$ cat src/rtl/gf16_sqscmul_pipe.sv
// ---------------------------------------------------------------------------
// gf16_sqscmul_pipe
//
// Multi-lane, first-order two-share masked GF(2^4) square-scale-multiply
// unit (the Canright inverter term). Per 4-bit lane it produces output
// shares y0/y1 with
//   y0 ^ y1 = NU*(a^b)^2 ^ a*b,   a = a0^a1,  b = b0^b1
// Field: polynomial basis, modulus x^4 + x + 1.
//
// Pipeline: four domain terms (s00, s01, s10, s11) are registered
// separately in stage 1, then compressed pairwise into y0/y1, followed by
// PIPE optional register stages. The whole pipeline stalls as one unit
// when the output beat is not accepted; there is no skid buffer.
//
// Parameters:
//   LANES  number of independent 4-bit lanes
//   PIPE   extra register stages after compression (0..3)
//   NU     GF(2^4) scaling constant
//
// Ports:
//   CLK        clock, rising edge
//   RST        synchronous active-high reset, priority over stall/advance
//   in_valid   input beat valid
//   in_ready   unit can accept a beat (depends on out_valid/out_ready only)
//   a0, a1     shares of operand a, lane k in bits [4k+3:4k]
//   b0, b1     shares of operand b
//   r          fresh mask, one nibble per lane, sampled on accepted beats
//   out_valid  output beat valid, held until accepted
//   out_ready  downstream accepts the output beat
//   y0, y1     output shares
// ---------------------------------------------------------------------------
module gf16_sqscmul_pipe #(
  parameter int         LANES = 1,
  parameter int         PIPE  = 0,
  parameter logic [3:0] NU    = 4'h9
) (
  input  logic               CLK,
  input  logic               RST,
  input  logic               in_valid,
  output logic               in_ready,
  input  logic [4*LANES-1:0] a0,
  input  logic [4*LANES-1:0] a1,
  input  logic [4*LANES-1:0] b0,
  input  logic [4*LANES-1:0] b1,
  input  logic [4*LANES-1:0] r,
  output logic               out_valid,
  input  logic               out_ready,
  output logic [4*LANES-1:0] y0,
  output logic [4*LANES-1:0] y1
);

  localparam int W = 4 * LANES;

  // Full GF(2^4) multiply: shift-and-add, reducing by x^4 = x + 1 each
  // time the running multiple of x is doubled.
  function automatic logic [3:0] gf_mul(input logic [3:0] x, input logic [3:0] y);
    logic [3:0] acc;
    logic [3:0] sh;
    acc = '0;
    sh  = x;
    for (int i = 0; i < 4; i++) begin
      if (y[i]) acc = acc ^ sh;
      sh = {sh[2:0], 1'b0} ^ (sh[3] ? 4'h3 : 4'h0);
    end
    return acc;
  endfunction

  // NU * v^2; GF(2)-linear, so it may be applied to each share domain.
  function automatic logic [3:0] gf_sqsc(input logic [3:0] v);
    return gf_mul(NU, gf_mul(v, v));
  endfunction

  // -------------------------------------------------------------------------
  // Handshake: a stalled output freezes every stage.
  // -------------------------------------------------------------------------
  logic w_stall;

  assign w_stall  = out_valid & ~out_ready;
  assign in_ready = ~w_stall;

  // -------------------------------------------------------------------------
  // Domain terms. Each term only mixes shares that may legally meet; the
  // cross-domain products are blinded by r before they are ever combined.
  // -------------------------------------------------------------------------
  logic [W-1:0] w_s00;
  logic [W-1:0] w_s01;
  logic [W-1:0] w_s10;
  logic [W-1:0] w_s11;

  for (genvar k = 0; k < LANES; k++) begin : g_lane
    logic [3:0] w_a0;
    logic [3:0] w_a1;
    logic [3:0] w_b0;
    logic [3:0] w_b1;
    logic [3:0] w_r;

    assign w_a0 = a0[4*k +: 4];
    assign w_a1 = a1[4*k +: 4];
    assign w_b0 = b0[4*k +: 4];
    assign w_b1 = b1[4*k +: 4];
    assign w_r  = r[4*k +: 4];

    assign w_s00[4*k +: 4] = gf_sqsc(w_a0 ^ w_b0) ^ gf_mul(w_a0, w_b0);
    assign w_s01[4*k +: 4] = gf_mul(w_a0, w_b1) ^ w_r;
    assign w_s10[4*k +: 4] = gf_mul(w_a1, w_b0) ^ w_r;
    assign w_s11[4*k +: 4] = gf_sqsc(w_a1 ^ w_b1) ^ gf_mul(w_a1, w_b1);
  end

  // -------------------------------------------------------------------------
  // Stage 1: glitch barrier. The four terms sit in separate registers so no
  // combinational path XORs cross-domain values before they settle.
  // -------------------------------------------------------------------------
  logic         r_v1;
  logic [W-1:0] r_s00;
  logic [W-1:0] r_s01;
  logic [W-1:0] r_s10;
  logic [W-1:0] r_s11;

  // NOTE: sequential state uses non-blocking assignments so every register
  // samples pre-edge values and the stage order cannot race.
  always_ff @(posedge CLK) begin
    if (RST) begin
      // NOTE: share registers are cleared too, not just valid bits, so no
      // residue of a flushed beat survives reset.
      r_v1  <= 1'b0;
      r_s00 <= '0;
      r_s01 <= '0;
      r_s10 <= '0;
      r_s11 <= '0;
    end else if (!w_stall) begin
      // Data loads even on a bubble, so the stage only ever holds the
      // current beat's terms.
      r_v1  <= in_valid;
      r_s00 <= w_s00;
      r_s01 <= w_s01;
      r_s10 <= w_s10;
      r_s11 <= w_s11;
    end
  end

  // Compression: each output share combines only its own domain pair.
  logic [W-1:0] w_y0;
  logic [W-1:0] w_y1;

  assign w_y0 = r_s00 ^ r_s01;
  assign w_y1 = r_s10 ^ r_s11;

  // -------------------------------------------------------------------------
  // Optional output pipeline. Shares remain in separate registers.
  // -------------------------------------------------------------------------
  if (PIPE == 0) begin : g_nopipe
    assign out_valid = r_v1;
    assign y0        = w_y0;
    assign y1        = w_y1;
  end else begin : g_pipe
    logic [W-1:0]    r_y0 [PIPE];
    logic [W-1:0]    r_y1 [PIPE];
    logic [PIPE-1:0] r_v;

    always_ff @(posedge CLK) begin
      if (RST) begin
        r_v <= '0;
        for (int i = 0; i < PIPE; i++) begin
          r_y0[i] <= '0;
          r_y1[i] <= '0;
        end
      end else if (!w_stall) begin
        r_v[0]  <= r_v1;
        r_y0[0] <= w_y0;
        r_y1[0] <= w_y1;
        for (int i = 1; i < PIPE; i++) begin
          r_v[i]  <= r_v[i-1];
          r_y0[i] <= r_y0[i-1];
          r_y1[i] <= r_y1[i-1];
        end
      end
    end

    assign out_valid = r_v[PIPE-1];
    assign y0        = r_y0[PIPE-1];
    assign y1        = r_y1[PIPE-1];
  end

endmodule

$ cat config.mk
export PLATFORM = asap7
export DESIGN_NAME = gf16_sqscmul_pipe
export DESIGN_NICKNAME = d
export VERILOG_FILES = /design/src/rtl/gf16_sqscmul_pipe.sv
export SDC_FILE = /design/constraint.sdc
export NUM_CORES = 1
export LEC_CHECK = 0
export ABC_AREA = 1
export BUFFER_PORTS_ARGS = -buffer_cell BUFx2_ASAP7_75t_R
export CELL_PAD_IN_SITES_DETAIL_PLACEMENT = 1
export CELL_PAD_IN_SITES_GLOBAL_PLACEMENT = 1
export CORE_MARGIN = 0.5
export CORE_UTILIZATION = 46
export CORNER = TC
export DETAILED_ROUTE_END_ITERATION = 7
export GPL_ROUTABILITY_DRIVEN = 0
export PLACE_DENSITY_LB_ADDON = 0.1
export SYNTH_ARGS = -nofsm -noshare
export SYNTH_HDL_FRONTEND = slang
export SYNTH_SLANG_ARGS = --single-unit
$ cat constraint.sdc
# times in ps, capacitances in fF
create_clock -name CLK -period 290 [get_ports CLK]
set_input_delay 58 -clock CLK [delete_from_list [all_inputs] [get_ports CLK]]
set_output_delay 58 -clock CLK [all_outputs]
set_load 0.5 [all_outputs]
# Word level (Yosys, flattened, before mapping)
# Cells that the tools add are included.
classes:
  bitwise: 47
  mux: 44
op_table:
  columns: ["op", "count"]
  rows:
  - ["$mux W4", 26]
  - ["$xor A4 B4 Y4", 26]
  - ["$xor A4 B2 Y4", 12]
  - ["$mux W2", 14]
  - ["$not A1 Y1", 8]
  - ["$mux W3", 2]
  - ["$mux W1", 2]
  - ["$and A1 B1 Y1", 1]
word_totals:
  reg_bits: 17
  elab_cells: 96
  in_bits: 24
  output_inout_bits: 10

# Logic depth before layout (Yosys ltp)
# Gate-level depths: netlist (run 1).
logic_depth:
  depth_word: 15
  ltp_mapped: 7
  ltp_nobuf: 6

# Least setup slack after synthesis (run 1)
# OpenSTA, ideal clock, no wires.
synth_timing:
  path_kind: "input -> register"
  from: "input a1[3]"
  to: "register r_s10[1]"
  setup_time_ps: 20.6
  stages: 7
  arrival_time_ps: 222.8
  path_buffers: 1
  required_ps: 269.4
  path_slack_ps: 46.6
  cell_sequence: "BUFx6f -> XOR2x2 -> NAND2x2 -> XOR2x1 -> XOR2x2 -> AOI21x1 -> AOI21x1"
synth_between:
  elab_chain_cells: 9
  word_cells_on_any_way: 10
  cone_classes: "mux: 4; bitwise: 6"
synth_rtl:
  columns: ["element", "line_no", "rtl"]
  rows:
  - ["from (decl)", "42", "input logic [4*LANES-1:0] a1,"]
  - ["$mux W2 *", "63", "sh = {sh[2:0], 1'b0} ^ (sh[3] ? 4'h3 : 4'h0);"]
  - ["$xor A4 B2 Y4 *", "63", null]
  - ["$xor A4 B4 Y4", "62", "if (y[i]) acc = acc ^ sh;"]
  - ["$mux W4", "62", null]
  - ["$xor A4 B4 Y4", "62", null]
  - ["$mux W4 *", "62", null]
  - ["$xor A4 B4 Y4", "62", null]
  - ["$mux W4 *", "62", null]
  - ["$xor A4 B4 Y4 *", "105", "assign w_s10[4*k +: 4] = gf_mul(w_a1, w_b0) ^ w_r;"]
  - ["to (signal assigned)", "136", "r_s10 <= w_s10;"]
  - ["to (decl)", "116", "logic [W-1:0] r_s10;"]
# Mark *: on every way between the ends. The rest lies on a longest branch, timed or not.
# A chain may end at the register's enable or synchronous reset.

# Worst setup path in the final report (run 1)
layout_timing:
  from: "register r_v1, in the netlist out_valid"
  to: "output in_ready"
layout_between:
  elab_chain_cells: 2
layout_rtl:
  columns: ["element", "line_no", "rtl"]
  rows:
  - ["from (decl)", "113", "logic r_v1;"]
  - ["from (signal assigned)", "133", "r_v1 <= in_valid;"]
  - ["$and A1 B1 Y1", "78", "assign w_stall = out_valid & ~out_ready;"]
  - ["$not A1 Y1", "79", "assign in_ready = ~w_stall;"]
  - ["to (decl)", "40", "output logic in_ready,"]
# Every way passes these cells.

==> flow_metrics.tcl, run 1 <==
set metrics [dict create \
    worstMarginPinSlew_ps 58.26 \
    fin_ws_ps 64.89 \
    fin_crit_sh_pct 77.62 \
    cts_tree "built" \
    slew_headroom_pct 81.79 \
    final_nets 290 \
    slew_violations 0 \
    max_freq_mhz 4442 \
    avgViaCountPerCell 5.612 \
    p_per_area_mw_per_mm2 9160 \
    outcome "finished clean" \
    htreeDepth 1 \
    power.leakage_uw 0.02474 \
    hold_path.class "in -> reg" \
    crit_type "reg -> out" \
    cts_buffer_depth 2 \
    numClockSinks 17 \
    synthFlopType "DFFHQNx1" \
    crit_path_max_incr_delay_ps 62 \
    synth_nets 264 \
    wl_um 486 \
    crit_chain "NOR2x1 > INVx1 > BUFx2" \
    grt_pass1_wl_um 848 \
    crit_family "flip-flops" \
    syn_area_um2 30.84 \
    hold_viol_final 0 \
    cp_num_buf_inv 2 \
    crit_required_ps 232 \
    routed.top_layer "M5" \
    layout_min_cycle_time_ps 225.1 \
    synth.most_common_cell "XOR2x2" \
    synth_top_area_cell "XOR2x2" \
    wl_m2_um 227 \
    skew_ps 5.450 \
    start_util_pct 47.00 \
    peakVddDrop_uv 1885 \
    path_depth 3 \
    wl_m3_um 234 \
    final_area_um2 34.26 \
    dp_cells 321 \
    clockRootBuffer "BUFx2" \
    cts_setup_buffers 0 \
    startpoint_type "flop" \
    die_x_um 9.187 \
    wire_per_inst_um 1.495 \
    syn_avg_cell_area_um2 0.1285 \
    final_util_pct 52.22 \
    drc_errors 0 \
    finalSetupTns_ps 0 \
    cts_resized 0 \
    ant_nets 0 \
    cp-end-kind "primary output" \
    synth_cell_type_count 17 \
    fillCellCount 483 \
    layout-drive-gt1-share_pct 48.30 \
    num_vias 1824 \
    dieArea_um2 84.40 \
    dr.pass1.iters 2 \
    rsz0062_at_grt "no" \
    synthCells 240 \
    yosysWarnings 1 \
    grt_usage_pct 7.631 \
    clock_latency_ps 46 \
    postCtsHoldBufs 0 \
    yosys.area.top_type_share_pct 34.85 \
    ys_top_cells_by_area "XOR2x2, DFFHQNx1, NAND2x1" \
    dpl.hpwl_um 398.5 \
    setup_viol 0 \
    place_ws_ps 23.39 \
    fin_cells 325 \
    reg2regPathDepth 4 \
    cp.arrival_ps 167 \
    seq_area_frac_synth_pct 16.08 \
    ios 34 \
    slowest_stage "DFFHQNx1" \
    drt_iter0_drc 3 \
    rows 30 \
    areaGrowthSynthToFinish_pct 11.11 \
    fp.dieH_um 9.187 \
    cts_buffers 3 \
    postSynth.asyncResetShare_pct 0 \
    cap_viol_max_count 0 \
    grt_pass1_vias 1884 \
    overflow 0 \
    num_antenna_cells 0 \
    synth_common_cells "XOR2x2, NAND2x1, AOI21x1" \
    numPortBuffers 33 \
    dpl_cell_area_um2 33.84 \
    synth-seq-cells 17 \
    route.m4.wl_um 19 \
    crit_path_max_fanout 3 \
    min_path_cells 2 \
    clk_pin_slew_ps 33 \
    grt_start_max_net_pins 18 \
    core_um2 65.61 \
]
## worst reg2reg max path, stage delays in order (launching register included)
cell,delay [ps]
DFFHQNx1,62
NOR2x1,23
BUFx3,33
AO21x1,30
AOI21x1,13
## power by group
part	internal (µW)	switching, µW
clock	25.1	22.5
sequential	86.2	7.37
combinational	102	70.8
total	213	101
## kinds of logic (layout without fill, tap and decap cells)
kind of cell	Yosys count	in the layout	synth area share (%)
buffers and inverters	31	56	7.423
and+or+nand+nor	70	70	20.24
DFF	17	17	16.08
AOI/OAI and AO/OA	40	40	13.29
xor gates and xnor gates	82	82	42.98
## area by class of cell
| cell class | count | area [µm²] | area share [%] |
|---|---|---|---|
| flip-flops and latches | 17 | 4.957 | 14.47 |
| inverters | 12 | 0.5249 | 1.532 |
| multi-input cells | 192 | 23.59 | 68.85 |
| well taps | 60 | 1.750 | 5.106 |
| clock buffers | 4 | 0.4228 | 1.234 |
| repair buffers | 40 | 3.018 | 8.809 |
## registers in the layout, summed over array words and instances, names as in the netlist
register,flops
r_s11,4
r_s01,4
r_s10,4
r_s00,4
out_valid,1
## worst paths after layout
path,startpoint,to,slack (ps)
min reg2reg,r_s11[1]$_SDFFE_PP0N_,r_s11[1]$_SDFFE_PP0N_,68
max,out_valid$_SDFFE_PP0N_,in_ready,65
min,in_valid,out_valid$_SDFFE_PP0N_,29
max reg2reg,out_valid$_SDFFE_PP0N_,r_s00[2]$_SDFFE_PP0N_,115
## per-layer routing
layer | global-route usage (%) | vias up
M1 | - | 765
M2 | 18.94 | 995
M3 | 15.34 | 53
M4 | 1.200 | 11
M5 | 1.251 | 0
M6 | 0 | 0
M7 | 0 | -
## placed cells by master (no fill, tap or decap), types with 2 or more instances in the layout
master / count
INVx1: 12
NAND2x1: 56
AO21x1: 19
BUFx3: 7
XOR2x1: 5
XOR2x2: 67
DFFHQNx1: 17
NAND2x2: 2
AOI21x1: 20
XNOR2x1: 2
BUFx2: 36
XNOR2x2: 8
NOR2x1: 6
AND2x2: 6
## stage by stage
step | total power, µW | hold WS [ps]
global route | 326.2 | 27.20
finish | 313.9 | 29.40
detailed placement | 271.3 | 68.81
global placement | 269.7 | 68.55
CTS | 316.4 | 29.61
floorplan | 245.1 | 66.70
(Power assumes the default switching activity.)
==> run 2, diff against run 1 <==
Clock period 290 ps to 210 ps, I/O delays scaled along.
==> run 2 against run 1 <==
  * Power up 41%
  * Die area is the same
  * Via count grew 7.4%
  * Register-to-register slack worse by 93 ps
  * First-iteration DRC count grew to 6.0 times the previous value
  * Setup slack worse by 58 ps
  * Global-route usage rose by 0.38 points
  * Sequential share of layout area fell by 1.4 points
  * Critical path depth is 1 lower
  * Wire length rose by 4.5%
  * Sequential power up 39%
  * Non-clock buffer count is 36 higher
==> flow_metrics.tcl, run 2 (synthesis gave the netlist of run 1 again) <==
set metrics [dict create \
    max_freq_mhz 4927 \
    numPortBuffers 33 \
    skew_ps 3.389 \
    fin_total_pwr_uw 441.4 \
    core_um2 65.61 \
    cp.arrival_ps 161 \
    startpoint_type "flop" \
    dpl.hpwl_um 441.1 \
    slowest_stage "DFFHQNx1" \
    avgViaCountPerCell 5.427 \
    worstMarginPinSlew_ps 60.13 \
    setup_viol 0 \
    fp.dieH_um 9.187 \
    wl_um 508 \
    die_x_um 9.187 \
    num_antenna_cells 0 \
    dieArea_um2 84.40 \
    numClockSinks 17 \
    fin_ws_ps 7.050 \
    fin_crit_sh_pct 96.64 \
    final_area_um2 37.88 \
    hold_slack_ps 17.12 \
    rows 30 \
    dpl_cell_area_um2 37.43 \
    cap_viol_max_count 0 \
    final_cell_mix "XOR2x2, NAND2x1, BUFx2" \
    crit_type "reg -> out" \
    ios 34 \
    crit_required_ps 168 \
    hold_path.class "in -> reg" \
    layout_min_cycle_time_ps 203.0 \
    clock_latency_ps 44 \
    drc_errors 0 \
    grt_usage_pct 8.014 \
    overflow 0 \
    final_common_cell "XOR2x2" \
    crit_chain "XOR2x2 > BUFx2" \
    cp-end-kind "primary output" \
    dr.pass1.iters 2 \
    power.leakage_uw 0.02935 \
    outcome "finished clean" \
    fillCellCount 518 \
    hold_viol_final 0 \
    start_util_pct 47.00 \
    cts_tree "built" \
    wire_per_inst_um 1.407 \
    grt_start_max_net_pins 18 \
    num_vias 1959 \
    final_nets 326 \
    areaGrowthSynthToFinish_pct 22.84 \
    grt_pass1_vias 2041 \
    drt_iter0_drc 18 \
    crit_path_max_fanout 2 \
    clockRootBuffer "BUFx2" \
    rsz0062_at_grt "no" \
    postCtsHoldBufs 0 \
    slew_headroom_pct 81.21 \
    multiInputGateArea_um2 23.65 \
    ant_nets 0 \
    cts_buffers 3 \
    place_ws_ps -29.88 \
    htreeDepth 1 \
    slew_violations 0 \
    clk_pin_slew_ps 29 \
    cts_buffer_depth 2 \
    crit_path_max_incr_delay_ps 62 \
    p_per_area_mw_per_mm2 11650 \
    layout-drive-gt1-share_pct 55.15 \
    peakVddDrop_uv 2443 \
    seqCellArea_um2 4.957 \
    grt_pass1_wl_um 885 \
]
==> run 2: cell types whose count changed in the layout (fill, tap and decap cells not counted), sizes merged <==
cell  change
BUF      +36
==> run 2: worst max-delay path: cells and delay by family, from the launching register on <==
family                 cells  cell delay, ps
XOR/XNOR                   1              37
buffers and inverters      1              17
flip-flops                 1              62
==> run 2: area by class of cell <==
cell class                 count  area share [%]
tap                           60           4.619
multi-input combinational    192           62.43
sequential                    17           13.09
clock buffer                   4          0.7698
timing repair buffer          76           17.67
inverter                      12           1.424
==> run 2: path summary, 6_finish.rpt <==
| check | startpoint | to | slack, ps | cells past startpoint |
|---|---|---|---|---|
| max | r_s11[1]$_SDFFE_PP0N_ | y1[1] | 7 | 2 |
| min | in_valid | out_valid$_SDFFE_PP0N_ | 17 | 2 |
| max reg2reg | out_valid$_SDFFE_PP0N_ | r_s01[1]$_SDFFE_PP0N_ | 22 | 5 |
| min reg2reg | r_s01[3]$_SDFFE_PP0N_ | r_s01[3]$_SDFFE_PP0N_ | 68 | 2 |
==> run 2: where the power goes <==
| part | internal [µW] | switching, µW |
|---|---|---|
| sequential | 119 | 10.6 |
| clock | 19.4 | 29.0 |
| combinational | 161 | 102 |
==> run 2: timing repair <==
action,CTS,global route
endpoints found under the setup margin,1,1
pin swaps,1,0
cloned,0,0
hold endpoints to repair,0,0
gates resized for setup,1,1
setup buffers,1,0
==> run 2: routing by layer <==
metal | global-route usage [%] | vias up | wire (µm)
M7 | 0 | - | 0
M6 | 0 | 0 | 0
M5 | 1.852 | 0 | 10
M4 | 1.583 | 15 | 17
M3 | 15.97 | 43 | 246
M2 | 19.30 | 1061 | 234
M1 | - | 840 | -
==> run 2: stage by stage <==
stage | cells | utilization (%) | TNS [ps]
after global routing | 361 | 57.73 | 0
final | 361 | 57.73 | 0
after CTS | 361 | 57.71 | 0
after floorplan | 240 | - | -54.24
after detailed placement | 356 | 57.04 | -304.8
after global placement | 356 | 57.04 | -283.6
==> run 3, diff against run 2 <==
Settings changed: CORE_ASPECT_RATIO set to 1.25.
Clock period 210 ps to 187 ps, I/O delays scaled along.
==> run 3 against run 2 <==
  * The run now ends with setup timing unresolved
  * Highest routed layer unchanged
  * Critical path depth unchanged
  * Utilization up 2.6 points
  * Clock skew down 0.83 ps
  * Register-to-register slack worse by 18 ps
  * First-iteration DRC count down 83%
  * Via count down 0.26%
  * Largest power group unchanged
  * Global-route usage up 0.67 points
  * Critical endpoint is now y0[1]
  * Largest cell class unchanged
  * Power up 15%
  * Final cell count up 2.5%
  * Design area up 2.7%
  * Die area up 0.13%
==> flow_metrics.tcl, run 3 (synthesis gave the netlist of run 1 again) <==
set metrics [dict create \
    outcome "finished with violations" \
    violations "setup timing" \
    worstMarginPinSlew_ps 59.32 \
    max_freq_mhz 5053 \
    numPortBuffers 33 \
    setup_viol 9 \
    slew_violations 0 \
    fin_cells 370 \
    rsz0062_at_grt "yes" \
    crit_required_ps 150 \
    ios 34 \
    start_util_pct 47.83 \
    crit_path_max_fanout 2 \
    ant_nets 0 \
    cts_buffers 3 \
    fin_crit_sh_pct 105.8 \
    layout_min_cycle_time_ps 197.9 \
    finalSetupTns_ps -85.75 \
    hold_path.class "in -> reg" \
    cp.arrival_ps 161 \
    num_vias 1954 \
    fin_ws_ps -10.92 \
    areaGrowthSynthToFinish_pct 26.15 \
    clockRootBuffer "BUFx2" \
    drc_errors 0 \
    final_cell_mix "XOR2x2, NAND2x1, BUFx3" \
    layout-drive-gt1-share_pct 56.25 \
    pwr-share-seq_pct 28.6 \
    grt_start_max_net_pins 18 \
    htreeDepth 1 \
    grt_usage_pct 8.685 \
    rows 33 \
    dp_cells 361 \
    power_switching_uw 164.0 \
    slew_headroom_pct 81.46 \
    cap_viol_max_count 0 \
    startpoint_type "flop" \
    internal_power_uw 345.5 \
    postCtsHoldBufs 0 \
    grt_pass1_wl_um 915 \
    numClockSinks 17 \
    grt_pass1_vias 2096 \
    final_common_cell "XOR2x2" \
    dpl.hpwl_um 458.9 \
    crit_type "reg -> out" \
    num_antenna_cells 0 \
    dieArea_um2 84.51 \
    power.leakage_uw 0.03110 \
    core_um2 64.47 \
    clock_latency_ps 45 \
    cp-end-kind "primary output" \
    p_per_area_mw_per_mm2 13100 \
    dr.pass1.iters 2 \
    pwr-share-comb_pct 60.4 \
    power.share.clock_pct 11.0 \
    peakVddDrop_uv 2326 \
    die_x_um 8.323 \
    wire_per_inst_um 1.446 \
    wl_um 535 \
    fp.dieH_um 10.15 \
    hold_viol_final 0 \
    cts_buffer_depth 2 \
    clk_pin_slew_ps 30 \
    netSwitchingFraction_pct 32.19 \
    overflow 0 \
    final_nets 329 \
    drt_iter0_drc 3 \
    avgViaCountPerCell 5.281 \
    skew_ps 2.557 \
    cts_tree "built" \
]
## run 3: timing repair
item / in CTS / in global routing
pin swaps: 9 / 4
gates resized for setup: 15 / 2
endpoints found under the setup margin: 9 / 25
setup buffers: 4 / 1
gates cloned: 0 / 1
## run 3: final timing paths
path	startpoint	end	slack, ps	depth (start not counted)
setup / recovery	r_s01[1]$_SDFFE_PP0N_	y0[1]	-11	2
hold / removal	in_valid	out_valid$_SDFFE_PP0N_	11	2
hold reg to reg	r_s01[3]$_SDFFE_PP0N_	r_s01[3]$_SDFFE_PP0N_	68	2
setup reg to reg	out_valid$_SDFFE_PP0N_	r_s11[0]$_SDFFE_PP0N_	3	5
## run 3: worst max-delay path, cell delays in order (launching register included)
cell	delay, ps
DFFHQNx1	62
XOR2x2	38
BUFx3	15
## run 3: layer usage
| metal | routed length (µm) | track usage (%) | vias up |
|---|---|---|---|
| M7 | 0 | 0 | - |
| M6 | 0 | 0 | 0 |
| M5 | 10 | 2.236 | 0 |
| M4 | 21 | 0.7992 | 13 |
| M3 | 284 | 19.38 | 61 |
| M2 | 218 | 19.19 | 1034 |
| M1 | - | - | 846 |
## run 3: final cells by class
cell class / count / area (µm²)
Multi-Input combinational cell: 192 / 23.82
Fill cell: 498 / 25.57
Clock buffer: 4 / 0.2916
Inverter: 12 / 0.5540
Timing Repair Buffer: 79 / 7.348
Sequential cell: 17 / 4.957
Tap cell: 66 / 1.925
## run 3: power by group through the flow
stage / registers, µW / logic (µW) / clock network [µW]
2_1_floorplan: 149 / 241 / 0
3_3_place_gp: 150 / 294 / 0
3_5_place_dp: 150 / 298 / 0
4_1_cts: 146 / 309 / 55.7
5_1_grt: 147 / 323 / 59.1
6_report: 146 / 308 / 56.1
## run 3: through the flow
stage | hold WS (ps) | setup WS [ps] | power (µW) | cell area, µm² | util [%]
2_1_floorplan | 48.06 | -33.09 | 389.8 | 32.32 | -
3_3_place_gp | 64.65 | -46.29 | 444.0 | 37.70 | 58.48
3_5_place_dp | 64.78 | -51.40 | 448.0 | 37.70 | 58.48
4_1_cts | 10.56 | -12.60 | 510.5 | 38.72 | 60.06
5_1_grt | 10.51 | -17.13 | 529.1 | 38.90 | 60.33
6_report | 10.97 | -10.92 | 509.6 | 38.90 | 60.33
